<file path="src/rtl/cpu_hazard_pkg.sv">
// Shared CPU hazard definitions: opcodes, producer classes, stall causes and
// the default producer latencies used by the ID-stage hazard scoreboard.
package cpu_hazard_pkg;

  localparam logic [5:0] OP_RTYPE = 6'h00;
  localparam logic [5:0] OP_J     = 6'h02;
  localparam logic [5:0] OP_BEQ   = 6'h04;
  localparam logic [5:0] OP_BNE   = 6'h05;
  localparam logic [5:0] OP_ADDI  = 6'h08;
  localparam logic [5:0] OP_SLTI  = 6'h0A;
  localparam logic [5:0] OP_LW    = 6'h23;
  localparam logic [5:0] OP_SW    = 6'h2B;

  typedef enum logic {
    CLS_ALU  = 1'b0,
    CLS_LOAD = 1'b1
  } wr_class_e;

  typedef enum logic [1:0] {
    CAUSE_NONE     = 2'b00,
    CAUSE_ALU_BR   = 2'b01,
    CAUSE_LOAD_USE = 2'b10,
    CAUSE_LOAD_BR  = 2'b11
  } stall_cause_e;

  localparam int DEF_ALU_LAT      = 1;
  localparam int DEF_LOAD_LAT     = 2;
  localparam int DEF_BYPASS_SLACK = 1;

endpackage

</file>
<file path="src/rtl/hazard_scoreboard_if.sv">
// ID-stage view of the hazard scoreboard: the decoded instruction and flush
// flow from the pipeline (master) into the scoreboard (slave), stall flows back.
interface hazard_scoreboard_if #(parameter int NREGS = 32);

  localparam int RW = $clog2(NREGS);

  logic          id_valid;
  logic [RW-1:0] id_rs;
  logic [RW-1:0] id_rt;
  logic          id_use_rs;
  logic          id_use_rt;
  logic          id_is_branch;
  logic          id_wr_en;
  logic [RW-1:0] id_wr_reg;
  logic          id_wr_class;
  logic          flush;
  logic          stall;
  logic [1:0]    stall_cause;

  modport master (
    output id_valid, id_rs, id_rt, id_use_rs, id_use_rt, id_is_branch,
           id_wr_en, id_wr_reg, id_wr_class, flush,
    input  stall, stall_cause
  );

  modport slave (
    input  id_valid, id_rs, id_rt, id_use_rs, id_use_rt, id_is_branch,
           id_wr_en, id_wr_reg, id_wr_class, flush,
    output stall, stall_cause
  );

endinterface

</file>
<file path="src/rtl/hazard_reg_counter.sv">
// Per-register result countdown: a new writer reloads it (winning over the
// decrement), otherwise it counts down to zero. Also remembers producer class.
module hazard_reg_counter #(
  parameter int CW = 2
) (
  input  logic          clk,
  input  logic          reset,
  input  logic          load,
  input  logic [CW-1:0] load_val,
  input  logic          load_class,
  output logic [CW-1:0] count,
  output logic          cls
);

  always_ff @(posedge clk or posedge reset) begin
    if (reset) begin
      count <= '0;
      cls   <= 1'b0;
    end else if (load) begin
      count <= load_val;
      cls   <= load_class;
    end else if (count != '0) begin
      count <= count - CW'(1);
    end
  end

endmodule

</file>
<file path="src/rtl/hazard_scoreboard.sv">
// ID-stage RAW hazard scoreboard with countdown per architectural register.
// Define STALL_STATS_EN to build the saturating stall_cycles counter.
module hazard_scoreboard
  import cpu_hazard_pkg::*;
#(
  parameter int NREGS        = 32,
  parameter int ALU_LAT      = DEF_ALU_LAT,
  parameter int LOAD_LAT     = DEF_LOAD_LAT,
  parameter int BYPASS_SLACK = DEF_BYPASS_SLACK
) (
  input  logic                 clk,
  input  logic                 reset,
  hazard_scoreboard_if.slave   id,
  output logic [NREGS-1:0]     pending,
  output logic [31:0]          stall_cycles
);

  localparam int RW     = $clog2(NREGS);
  localparam int MAXLAT = (ALU_LAT > LOAD_LAT) ? ALU_LAT : LOAD_LAT;
  localparam int CW     = $clog2(MAXLAT + 1);

  logic [CW-1:0] cnt [NREGS];
  logic          cls [NREGS];
  logic          issue;
  logic [CW-1:0] load_val;

  assign issue    = id.id_valid && !id.stall && !id.flush && !reset;
  assign load_val = id.id_wr_class ? CW'(LOAD_LAT) : CW'(ALU_LAT);

  // Register 0 never loads, so its counter stays at zero forever.
  for (genvar r = 0; r < NREGS; r++) begin : g_reg
    hazard_reg_counter #(.CW(CW)) u_cnt (
      .clk        (clk),
      .reset      (reset),
      .load       (issue && id.id_wr_en && (id.id_wr_reg == RW'(r)) && (r != 0)),
      .load_val   (load_val),
      .load_class (id.id_wr_class),
      .count      (cnt[r]),
      .cls        (cls[r])
    );
    assign pending[r] = (cnt[r] != '0);
  end

  logic [31:0]  need;
  logic         rs_hit;
  logic         rt_hit;
  logic         load_hit;
  stall_cause_e cause;

  // A source is an offender if its producer is further away than the
  // consumer can absorb; branches compare in ID and so absorb nothing.
  always_comb begin
    need     = id.id_is_branch ? 32'd0 : 32'(BYPASS_SLACK);
    rs_hit   = id.id_use_rs && (id.id_rs != '0) && (32'(cnt[id.id_rs]) > need);
    rt_hit   = id.id_use_rt && (id.id_rt != '0) && (32'(cnt[id.id_rt]) > need);
    load_hit = (rs_hit && cls[id.id_rs]) || (rt_hit && cls[id.id_rt]);
    id.stall = id.id_valid && !id.flush && !reset && (rs_hit || rt_hit);
    cause    = CAUSE_NONE;
    if (id.stall) begin
      if (load_hit)
        cause = id.id_is_branch ? CAUSE_LOAD_BR : CAUSE_LOAD_USE;
      else
        cause = CAUSE_ALU_BR;
    end
    id.stall_cause = cause;
  end

`ifdef STALL_STATS_EN
  logic [31:0] stat_q;

  always_ff @(posedge clk or posedge reset) begin
    if (reset)
      stat_q <= '0;
    else if (id.stall && (stat_q != 32'hFFFF_FFFF))
      stat_q <= stat_q + 32'd1;
  end

  assign stall_cycles = stat_q;
`else
  assign stall_cycles = '0;
`endif

endmodule

</file>
<file path="src/flat_wrapper.sv">
// flat-port wrapper written by rule: the top's interface ports become plain ports
module hazard_scoreboard_flat import cpu_hazard_pkg::*;
#(
  parameter int NREGS        = 32,
  parameter int ALU_LAT      = DEF_ALU_LAT,
  parameter int LOAD_LAT     = DEF_LOAD_LAT,
  parameter int BYPASS_SLACK = DEF_BYPASS_SLACK
)
  (clk, reset, pending, stall_cycles, id_id_valid, id_id_rs, id_id_rt, id_id_use_rs, id_id_use_rt, id_id_is_branch, id_id_wr_en, id_id_wr_reg, id_id_wr_class, id_flush, id_stall, id_stall_cause);
  hazard_scoreboard_if #(.NREGS(NREGS)) id_i ();
  input  logic clk;
  input  logic reset;
  output logic [NREGS-1:0] pending;
  output logic [31:0] stall_cycles;
  input wire logic [$bits(id_i.id_valid)-1:0] id_id_valid;
  input wire logic [$bits(id_i.id_rs)-1:0] id_id_rs;
  input wire logic [$bits(id_i.id_rt)-1:0] id_id_rt;
  input wire logic [$bits(id_i.id_use_rs)-1:0] id_id_use_rs;
  input wire logic [$bits(id_i.id_use_rt)-1:0] id_id_use_rt;
  input wire logic [$bits(id_i.id_is_branch)-1:0] id_id_is_branch;
  input wire logic [$bits(id_i.id_wr_en)-1:0] id_id_wr_en;
  input wire logic [$bits(id_i.id_wr_reg)-1:0] id_id_wr_reg;
  input wire logic [$bits(id_i.id_wr_class)-1:0] id_id_wr_class;
  input wire logic [$bits(id_i.flush)-1:0] id_flush;
  output wire logic [$bits(id_i.stall)-1:0] id_stall;
  output wire logic [$bits(id_i.stall_cause)-1:0] id_stall_cause;
  assign id_i.id_valid = id_id_valid;
  assign id_i.id_rs = id_id_rs;
  assign id_i.id_rt = id_id_rt;
  assign id_i.id_use_rs = id_id_use_rs;
  assign id_i.id_use_rt = id_id_use_rt;
  assign id_i.id_is_branch = id_id_is_branch;
  assign id_i.id_wr_en = id_id_wr_en;
  assign id_i.id_wr_reg = id_id_wr_reg;
  assign id_i.id_wr_class = id_id_wr_class;
  assign id_i.flush = id_flush;
  assign id_stall = id_i.stall;
  assign id_stall_cause = id_i.stall_cause;
  hazard_scoreboard #(.NREGS(NREGS), .ALU_LAT(ALU_LAT), .LOAD_LAT(LOAD_LAT), .BYPASS_SLACK(BYPASS_SLACK)) u_core (.clk(clk), .reset(reset), .id(id_i), .pending(pending), .stall_cycles(stall_cycles));
endmodule
</file>
<file path="config.mk">
export PLATFORM = ihp-sg13g2
export DESIGN_NAME = hazard_scoreboard_flat
export DESIGN_NICKNAME = d
export VERILOG_FILES = /design/src/rtl/cpu_hazard_pkg.sv /design/src/rtl/hazard_scoreboard_if.sv /design/src/rtl/hazard_reg_counter.sv /design/src/rtl/hazard_scoreboard.sv /design/src/flat_wrapper.sv
export SDC_FILE = /design/constraint.sdc
export NUM_CORES = 1
export LEC_CHECK = 0
export BUFFER_PORTS_ARGS = -buffer_cell sg13g2_buf_2
export CORE_MARGIN = 25
export CORE_UTILIZATION = 54
export CTS_BUF_LIST = sg13g2_buf_4
export CTS_CLUSTER_DIAMETER = 100
export DETAILED_ROUTE_END_ITERATION = 6
export PLACE_DENSITY = 0.8
export SYNTH_ARGS = -nofsm -noshare
export SYNTH_HDL_FRONTEND = slang
export SYNTH_SLANG_ARGS = --single-unit
</file>
<file path="constraint.sdc">
create_clock -name clk -period 3.1 [get_ports clk]
set_clock_uncertainty 0.1 [all_clocks]
set_input_delay 0.31 -clock clk [delete_from_list [all_inputs] [get_ports clk]]
set_output_delay 0.31 -clock clk [all_outputs]
set_load 0.02 [all_outputs]
</file>
==> results of run 1 <==
[logic make-up (layout without fill, tap and decap cells)]
family,after synthesis,count (layout),synth area share [%]
DFF,95,95,41.2
other,1,32,0.0642
AOI/OAI and AO/OA,45,45,4.09
and+or+nand+nor,236,236,19.1
muxes,137,137,27.3
buffers and inverters,87,153,8.27
[final cells by class]
class | count | area, µm²
Inverter | 15 | 83.5
Clock buffer | 17 | 247
Fill cell | 1023 | 8230
Sequential cell | 95 | 4650
Multi-Input combinational cell | 418 | 5710
Clock inverter | 1 | 5.44
Timing Repair Buffer | 120 | 982
Tie cell | 32 | 232
[stage by stage]
stage | hold slack (ns) | util [%] | std cells | cell area [µm²]
final | 0.142 | 59.1 | 698 | 11900
after global routing | 0.109 | 59.1 | 698 | 11900
after CTS | 0.122 | 59.1 | 698 | 11900
after detailed placement | 0.188 | 57.9 | 680 | 11700
after global placement | 0.183 | 57.9 | 680 | 11700
after floorplan | 0.159 | - | 632 | 11500
[power breakdown]
group          total (W)  switching, W  internal [W]
combinational   0.000218      0.000123     0.0000944
clock           0.000452      0.000250      0.000201
sequential       0.00168    0.00000956       0.00167
[metal layers]
layer	GRT usage, %	vias to the layer above
Metal2	20.7	2294
Metal5	0	-
Metal3	13.3	203
Metal4	0	3
Metal1	-	2369
[worst reg2reg max path: stages (launching register included)]
cell and delay [ns]:
dfrbpq_1 0.23, mux2_1 0.15, a221oi_1 0.15, nor2_1 0.09
a221oi_1 0.15, nor4_1 0.10, a22oi_1 0.17, buf_1 0.19
buf_1 0.18, nand3_1 0.25, mux2_1 0.20
[worst max-delay path by stage]
stage,from,to,slack [ns]
after global placement,id_id_rt[1],u_core.g_reg[16].u_cnt.cls,0.63
final,id_id_rs[0],id_stall_cause[1],0.64
after CTS,id_id_rs[0],id_stall_cause[1],0.72
after detailed placement,id_id_rt[1],u_core.g_reg[19].u_cnt.cls,0.54
after global routing,id_id_rs[0],id_stall_cause[1],0.54
after floorplan,reset,u_core.g_reg[13].u_cnt.count[0],0.05
[layout by cell type, fill, tap and decap left out, drive strengths merged]
| master | netlist | layout |
|---|---|---|
| or2 | 38 | 38 |
| or3 | 3 | 3 |
| tielo | 1 | 32 |
| nor4 | 8 | 8 |
| dfrbpq | 95 | 95 |
| inv | 15 | 16 |
| o21ai | 8 | 8 |
| nand3b | 5 | 5 |
| nor3 | 8 | 8 |
| a21oi | 24 | 24 |
| nand4 | 12 | 12 |
| mux4 | 30 | 30 |
| mux2 | 107 | 107 |
| nand2b | 14 | 14 |
| and3 | 1 | 1 |
| and2 | 42 | 42 |
| nor2b | 36 | 36 |
| nand2 | 19 | 19 |
| a22oi | 4 | 4 |
| or4 | 3 | 3 |
| a21o | 1 | 1 |
| nand3 | 30 | 30 |
| nor2 | 17 | 17 |
| a221oi | 8 | 8 |
| buf | 72 | 137 |
[flip-flops by register name (all words and copies together) (netlist names)]
| name | cells |
|---|---|
| u_core.g.u_cnt.cls | 31 |
| u_core.g.u_cnt.count | 64 |
==> impl_results.md, run 1 <==
- Top-area cell type share of the netlist area: 41.2%
- Gate Count Post-Synth: 601
- Die H: 195 µm
- Internal reg-to-reg setup slack: 1.03 ns
- Clock Tree Root: buf_4
- Dominant cell type by area after synthesis: dfrbpq_1
- CP Cell Sequence: buf_2 > buf_2 > nand2b_1 > a221oi_1 > or2_1 > nor4_1 > nor4_1 > a22oi_1 > nand2b_1 > inv_1 > and2_1 > buf_2
- Worst Hold Path EP: u_core.g_reg[22].u_cnt.count[1]
- Startpoint types: input pin
- CP dominant cell by count: buf_2
- Total Power: 0.00235 W
- HP Class: input pin to flop
- Taps Inserted: 0
- CTS tree: built
- Area growth, synth to finish: 5.38%
- WL per Instance: 34.1 µm
- Starting density of the core: 56.1%
- Final max-slew violation count: 0
- Buf/Inv on CP: 4
- Worst-Skew Late Latency: 0.30 ns
- FMAX: 0.407 GHz
- Top FF cell, synth: dfrbpq_1
- Vias in the first global route: 4949
- Share of post-route cells with drive strength above 1: 11.3%
- Clock sink total: 95
- Final worst slack: 0.643 ns
- 1st-iter DRT viols: 358
- R2r endpoint: u_core.g_reg[19].u_cnt.cls
- Period minus WS final: 2.46 ns
- Boundary pin count: 91
- Wl on Metal2: 11.8 mm
- Die span in x: 195 µm
- # DRC: 0
- Critical Path Stages: 12
- Leakage: 578 nW
- Max Root-Sink Buffers: 2
- Antenna diodes: 0
- Max Cap Viol: 0
- TNS Setup: 0 ns
- Run status: finished with violations
- Metal3 WL: 10.8 mm
- Pins over their fanout limit: 1
- DR vias/cell: 6.98
- Routed wire length: 23.8 mm
- CTS Hold Bufs: 0
- Hold Crit Start: id_id_wr_class
- Hold Path Depth: 2
- Most frequent cell after synthesis: mux2_1
- Peak VDD IR: 0.00309 V
- GR Overflow Total: 0
- Failing checks: fanout limit
- Worst path required time: 2.69 ns
- CP Max Fanout: 8
- RSZ-0062 raised after global routing: false
- Die ar.: 0.0379 mm²
- Post-DP HPWL: 19.3 mm
- Setup CP Type: input pin to output pin
- Htree depth: 4
- WL Metal4: 1.25 mm
- Register area share after synthesis: 41.2%
- Initial antenna violation count: 0
- Most instantiated cells after synthesis: mux2_1, dfrbpq_1, buf_1
- Synth area leaders: dfrbpq_1, mux2_1, mux4_1, and2_1, buf_1
- Routed Antenna Nets: 0
- Clock Pin Slew Worst Setup and Hold Paths: 0.05 ns
- Mapped cell area: 0.0113 mm²
- Fin nets: 723
- Crit path DAT: 2.05 ns
- Slew HR: 79.3%
- First-pass DRT Iterations: 5
- Top layer in use: Metal5
- GRT Overall Usage: 8.31%
- Top delay family on crit path: simple AND/OR/NAND/NOR gates
- Synthesized area per cell: 18.8 µm²
- Setup Fix Bufs, Post-CTS: 0
- CP max-delay cell: nand2b_1
- Worst reg2reg path depth: 10
- Core outline area: 0.0201 mm²
- Crit end category: output pin
- Post-CTS sizing: 0
- Final setup violation count: 0
- CTS buffer count: 17
- Power Dens Cells: 197 mW/mm²
- Hold Fails Final Rpt: 0
- Least-Margin Pin Slew: 0.519 ns
- Launch point of the worst reg-to-reg path: u_core.g_reg[28].u_cnt.count[0]
- Largest net degree at the start of global routing: 17
- First-pass GRT wire length: 36.6 mm
- Biggest cell delay along the critical path: 0.23 ns
- Vias post-DR: 4869
- Std-Cell Rows: 37
- Flops & latches, synth: 95
- Placer Congestion: 0.541
- Synth cell types: 30
- DP Worst Slack: 0.540 ns
- Port-buffer cells: 58
- Period utilisation layout: 79.3%
- YS warnings: 1
No activity file was read; power rests on OpenSTA's default activity.
==> run 2: changes to the inputs <==
clock period = 2.25 ns   (was 3.1 ns; I/O delays follow)
==> run 2 against run 1 <==
The run still ends with fanout limit unresolved. Cell count rose by 1.3%. Combinational power rose by 45%. Sequential power grew 38%. Via count grew 1.5%.
==> impl_results.md, run 2 (synthesis gave the netlist of run 1 again) <==
- FMAX: 0.482 GHz
- Htree depth: 4 (unchanged)
- Post-CTS sizing: 0 (unchanged)
- Clock Tree Root: buf_4
- First-pass GRT wire length: 37.1 mm (+1.5%)
- Routed Antenna Nets: 0 (unchanged)
- Hold Crit Start: id_id_wr_class
- Utilization after layout: 60.0% (+0.85 points)
- Largest register FFs: 64 (unchanged)
- Reg power frac: 71.0% (-0.5 points)
- Antenna diodes: 0 (unchanged)
- Routed wire length: 24.5 mm (+2.9%)
- Period minus WS final: 2.07 ns
- Slew HR: 80.9% (+1.5 points)
- Switching pwr: 0.000543 W (+42%)
- TNS Setup: 0 ns (unchanged)
- DR vias/cell: 6.99 (+0.17%)
- Failing checks: fanout limit
- Largest regs: u_core.g.u_cnt.count x64, u_core.g.u_cnt.cls x31
- Die H: 195 µm (unchanged)
- GRT Overall Usage: 8.52% (+0.21 points)
- Hold Fails Final Rpt: 0 (unchanged)
- Max Cap Viol: 0 (unchanged)
- Period utilisation layout: 92.2%
- RSZ-0062 raised after global routing: false
- Setup CP Type: flop to flop
- Worst-Skew Late Latency: 0.30 ns (about the same)
- Internal power: 0.00272 W (+38%)
- WL Metal4: 1.33 mm (+6.5%)
- Leakage: 568 nW (-1.6%)
- Most frequent cells in the layout: mux2_1, dfrbpq_1, buf_1
- Worst reg2reg path depth: 10 (unchanged)
- Clock sink total: 95 (unchanged)
- Fin nets: 732 (+1.2%)
- Setup Fix Bufs, Post-CTS: 0 (unchanged)
- Post-DP HPWL: 19.9 mm (+3.1%)
- Taps Inserted: 0 (unchanged)
- CP Max Fanout: 8 (unchanged)
- GR Overflow Total: 0 (unchanged)
- Pins over their fanout limit: 1 (unchanged)
- Worst Hold Path EP: u_core.g_reg[30].u_cnt.cls
- Clock Power Share: 19.3% (about the same)
- Launch point of the worst reg-to-reg path: u_core.g_reg[21].u_cnt.count[1]
- Most common cell after layout, fill and taps aside: mux2_1
- Placed cell area: 0.0118 mm² (+1.3%)
- Worst path required time: 2.33 ns (-0.36 ns)
- CTS tree: built
- 1st-iter DRT viols: 429 (+20%)
- CTS buffer count: 17 (unchanged)
- Starting density of the core: 56.1% (unchanged)
- Hold Path Depth: 2 (unchanged)
- Core outline area: 0.0201 mm² (unchanged)
- Power Dens Cells: 270 mW/mm² (+37%)
- Placer Congestion: 0.514 (-4.9%)
- Largest net degree at the start of global routing: 17 (unchanged)
- Boundary pin count: 91 (unchanged)
- Non-Filler Instances: 707 (+1.3%)
- Metal3 WL: 11.0 mm (+2.4%)
- Biggest register: u_core.g.u_cnt.count
- Port-buffer cells: 58 (unchanged)
- WL per Instance: 34.6 µm (+1.6%)
- Wl on Metal2: 12.1 mm (+2.6%)
- First-pass DRT Iterations: 5 (unchanged)
- Vias in the first global route: 4947 (-0.040%)
- Area growth, synth to finish: 6.89%
- Switching share of power: 16.6% (+0.35 points)
- CTS Hold Bufs: 0 (unchanged)
- Crit end category: flop
- Vias post-DR: 4940 (+1.5%)
- Std-Cell Rows: 37 (unchanged)
- Max Root-Sink Buffers: 2 (unchanged)
- Crit path DAT: 2.16 ns (+0.11 ns)
- # DRC: 0 (unchanged)
- Initial antenna violation count: 0 (unchanged)
- Internal reg-to-reg setup slack: 0.18 ns (-0.85 ns)
- Final max-slew violation count: 0 (unchanged)
- Placed insts: 689 (+1.3%)
- Fillers: 1016 (-0.68%)
- Least-Margin Pin Slew: 0.480 ns (-0.0387 ns)
- Die span in x: 195 µm (unchanged)
- Fin area: 0.0121 mm² (+1.4%)
- Run status: finished with violations
- Startpoint types: flop
- HP Class: input pin to flop
- Peak VDD IR: 0.00471 V (+53%)
- Worst hold margin: 0.0888 ns (-0.0537 ns)
- Die ar.: 0.0379 mm² (unchanged)
- Combinational share of power: 9.7% (+0.4 points)
- Final setup violation count: 0 (unchanged)
- Clock Pin Slew Worst Setup and Hold Paths: 0.05 ns (about the same)
- Share of post-route cells with drive strength above 1: 12.7% (+1.4 points)
- R2r endpoint: u_core.g_reg[9].u_cnt.cls
==> run 2: how the worst max path moves through the flow <==
stage	from	end	slack [ns]	depth (start not counted)
CTS	u_core.g_reg[13].u_cnt.count[0]	id_stall_cause[0]	0.08	9
global placement	id_id_rt[0]	u_core.g_reg[16].u_cnt.count[0]	0.002	13
floorplan	reset	u_core.g_reg[13].u_cnt.count[0]	0.08	7
detailed placement	id_id_rt[0]	u_core.g_reg[9].u_cnt.count[0]	-0.08	13
global route	u_core.g_reg[15].u_cnt.count[0]	id_stall_cause[1]	0.006	10
finish	u_core.g_reg[21].u_cnt.count[1]	u_core.g_reg[9].u_cnt.cls	0.18	10
==> run 2: routing by layer <==
metal	vias up	track usage [%]	share of wire, %
Metal1	2398	-	-
Metal2	2323	21.2	49
Metal3	213	13.4	45
Metal4	6	0.320	5.4
Metal5	-	0	0.25
==> run 2: power by group through the flow <==
stage	logic (W)	clock network, W	registers (W)
6_report	0.000317	0.000630	0.00232
5_1_grt	0.000338	0.000699	0.00231
4_1_cts	0.000306	0.000643	0.00232
3_3_place_gp	0.000297	0	0.00235
3_5_place_dp	0.000306	0	0.00235
2_1_floorplan	0.000270	0	0.00234
==> run 2: area by class of cell <==
cell class              count  area [µm²]  area share (%)
flip-flops and latches     95        4660            38.5
clock inverters             1        5.44          0.0451
multi-input cells         418        5730            47.4
repair buffers            129        1130            9.33
clock buffers              17         247            2.04
inverters                  15        85.3           0.706
tie cells                  32         232            1.92
==> run 2: critical path: stages (launching register included) <==
cell and delay, ns:
dfrbpq_1 0.23, nor2b_1 0.10, a221oi_1 0.10, or2_1 0.13
nor4_1 0.24, nor4_2 0.10, a22oi_1 0.15, buf_1 0.21
buf_1 0.15, nand3_1 0.23, mux2_1 0.20
==> run 2: per-stage QoR <==
step	setup WS, ns	power (W)
CTS	0.0768	0.00327
detailed placement	-0.0822	0.00265
global placement	0.00168	0.00264
finish	0.176	0.00326
floorplan	0.0799	0.00261
global route	0.00608	0.00335
==> run 3: changes to the inputs <==
PLACE_DENSITY = 0.88   (was 0.8)
==> run 3 against run 2 <==
The flow still finishes with violations (fanout limit). Sequential cell count did not move. Wire length is 0.78% lower. Sequential share of layout area is 0.34 points higher. First-iteration DRC count is 14% higher. Total power is 0.12% higher. Cell count shrank 0.71%. Clock power up 0.8%. Combinational power is essentially flat. Non-clock buffer count is 5 lower. Sequential power is essentially flat. Core utilization is 0.17 points lower. Critical path depth grew 2.
==> impl_results.md, run 3 (synthesis gave the netlist of run 1 again) <==
- Run status: finished with violations
- Failing checks: fanout limit
- Taps Inserted: 0 (unchanged)
- Leakage: 577 nW (+1.6%)
- Std-Cell Rows: 37 (unchanged)
- RSZ-0062 raised after global routing: false
- Metal3 WL: 11.1 mm (+0.93%)
- Largest regs: u_core.g.u_cnt.count x64, u_core.g.u_cnt.cls x31
- Fillers: 1011 (-0.49%)
- 1st-iter DRT viols: 489 (+14%)
- Area of the multi-input gates: 0.00572 mm² (about the same)
- Vias post-DR: 4996 (+1.1%)
- Starting density of the core: 56.1% (unchanged)
- GR Overflow Total: 0 (unchanged)
- Switching pwr: 0.000546 W (+0.58%)
- Period minus WS final: 2.15 ns (+0.0774 ns)
- Peak VDD IR: 0.00364 V (-23%)
- WL Metal4: 1.33 mm (+0.38%)
- Fin nets: 727 (-0.68%)
- GR Metal3 Demand/Resource: 13.4% (-0.027 points)
- Biggest register: u_core.g.u_cnt.count
- TNS Setup: 0 ns (unchanged)
- Hold Fails Final Rpt: 0 (unchanged)
- GR Metal4 Demand/Resource: 0.206% (-0.11 points)
- Combinational share of power: 9.6% (about the same)
- Slew HR: 81.3% (+0.41 points)
- Least-Margin Pin Slew: 0.470 ns (-0.0104 ns)
- CTS buffer count: 17 (unchanged)
- Worst path required time: 1.92 ns (-0.41 ns)
- Reg power frac: 71.0% (about the same)
- FMAX: 0.465 GHz (-3.6%)
- Worst-Skew Late Latency: 0.30 ns (about the same)
- Clock Power Share: 19.4% (about the same)
- GRT Metal2 Usage: 21.1% (-0.14 points)
- HP Class: input pin to asynchronous set/reset pin
- Most frequent cells in the layout: mux2_1, dfrbpq_1, buf_2
- Largest register FFs: 64 (unchanged)
- Pins over their fanout limit: 1 (unchanged)
- First-pass GRT wire length: 37.1 mm (about the same)
- Core outline area: 0.0201 mm² (unchanged)
- Routed wire length: 24.3 mm (-0.78%)
- Internal power: 0.00272 W (about the same)
- Max Root-Sink Buffers: 2 (unchanged)
- CP max-delay cell: mux4_1
- Power Dens Cells: 271 mW/mm² (+0.40%)
- Final setup violation count: 0 (unchanged)
- Area growth, synth to finish: 6.58%
- Switching share of power: 16.7% (+0.077 points)
- Top delay family on crit path: buffers and inverters
- Final max-slew violation count: 0 (unchanged)
- Htree depth: 4 (unchanged)
- Buf/Inv on CP: 4 (+2)
- Die span in x: 195 µm (unchanged)
- Clock sink total: 95 (unchanged)
- CTS tree: built
- # DRC: 0 (unchanged)
- Initial antenna violation count: 0 (unchanged)
- Die H: 195 µm (unchanged)
- Register area: 0.00468 mm² (+0.58%)
- CP Cell Sequence: buf_2 > buf_1 > a21oi_1 > mux4_1 > nand3_1 > nand2_1 > nor4_2 > a22oi_1 > buf_8 > nand2b_2 > a21oi_1 > buf_2
- Routed Antenna Nets: 0 (unchanged)
- Share of post-route cells with drive strength above 1: 15.2% (+2.5 points)
- Post-DP HPWL: 19.5 mm (-2.2%)
- CP Max Fanout: 8 (unchanged)
- WL per Instance: 34.6 µm (about the same)
- Clock Tree Root: buf_4
- Largest net degree at the start of global routing: 17 (unchanged)
- Vias in the first global route: 4986 (+0.79%)
- Wl on Metal2: 11.8 mm (-2.5%)
- Internal reg-to-reg setup slack: 0.24 ns (+0.06 ns)
- GRT Overall Usage: 8.46% (-0.063 points)
- Max Cap Viol: 0 (unchanged)
- Utilization after layout: 59.8% (-0.17 points)
- Placer Congestion: 0.582 (+13%)
- Die ar.: 0.0379 mm² (unchanged)
- Setup CP Type: input pin to output pin
- Boundary pin count: 91 (unchanged)
- Clock Pin Slew Worst Setup and Hold Paths: 0.05 ns (about the same)
- Crit end category: output pin
- Most common cell after layout, fill and taps aside: mux2_1
- Startpoint types: input pin
- Period utilisation layout: 95.6% (+3.4 points)
- Antenna diodes: 0 (unchanged)
- DR vias/cell: 7.12 (+1.9%)
- Critical Path Stages: 12 (+2)
- CTS Hold Bufs: 0 (unchanged)
- Crit path DAT: 1.83 ns (-0.33 ns)
- Worst reg2reg path depth: 10 (unchanged)
- First-pass DRT Iterations: 4 (-1)
- Biggest cell delay along the critical path: 0.22 ns (-0.02 ns)
- Most Crowded Layer GR: Metal2
- Port-buffer cells: 58 (unchanged)
==> run 3: cell types whose count changed in the layout (fill, tap and decap cells not counted), sizes merged <==
cell,delta
buf,-5
==> run 3: worst paths after layout <==
path,to,from
max reg2reg,u_core.g_reg[12].u_cnt.cls,u_core.g_reg[6].u_cnt.count[0]
min,u_core.g_reg[12].u_cnt.count[0],reset
max in group asynchronous,u_core.g_reg[25].u_cnt.count[1],reset
max,id_stall_cause[0],id_id_is_branch
min reg2reg,u_core.g_reg[0].u_cnt.count[0],u_core.g_reg[0].u_cnt.count[0]
min in group clk,u_core.g_reg[15].u_cnt.cls,id_id_wr_class
==> run 3: layout make-up <==
class / count / share of cell area, %
Tie cell: 32 / 1.93
Clock buffer: 17 / 2.05
Timing Repair Buffer: 124 / 8.89
Sequential cell: 95 / 38.9
Clock inverter: 1 / 0.0452
Inverter: 15 / 0.708
Multi-Input combinational cell: 418 / 47.5
==> run 3: metrics by stage <==
step	hold WS, ns	power [W]	cells	instance area (µm²)	setup WS (ns)
after global placement	0.189	0.00264	683	11700	0.0558
final	0.0732	0.00327	702	12000	0.0987
after floorplan	0.159	0.00261	632	11500	0.0799
after global routing	0.0405	0.00335	702	12000	0.00846
after CTS	0.0721	0.00326	701	12000	0.0380
after detailed placement	0.198	0.00265	683	11700	0.00835
==> run 3: power groups by stage <==
stage	Sequential (W)	Combinational [W]	Clock, W
after floorplan	0.00234	0.000270	0
after global placement	0.00235	0.000292	0
after CTS	0.00232	0.000303	0.000639
final	0.00232	0.000314	0.000635
after detailed placement	0.00235	0.000301	0
after global routing	0.00232	0.000334	0.000700
==> run 3: repair_timing <==
action                     4_1_cts  5_1_grt
resized for setup                1       17
setup buffers                    0        1
pin swaps                        0        2
setup endpoints to repair        2        3
==> run 3: layer usage <==
layer   vias to the layer above  part of all wire, %
Metal1                     2374                    -
Metal2                     2356                   49
Metal3                      248                   46
Metal4                       18                  5.5
Metal5                        -                 0.26
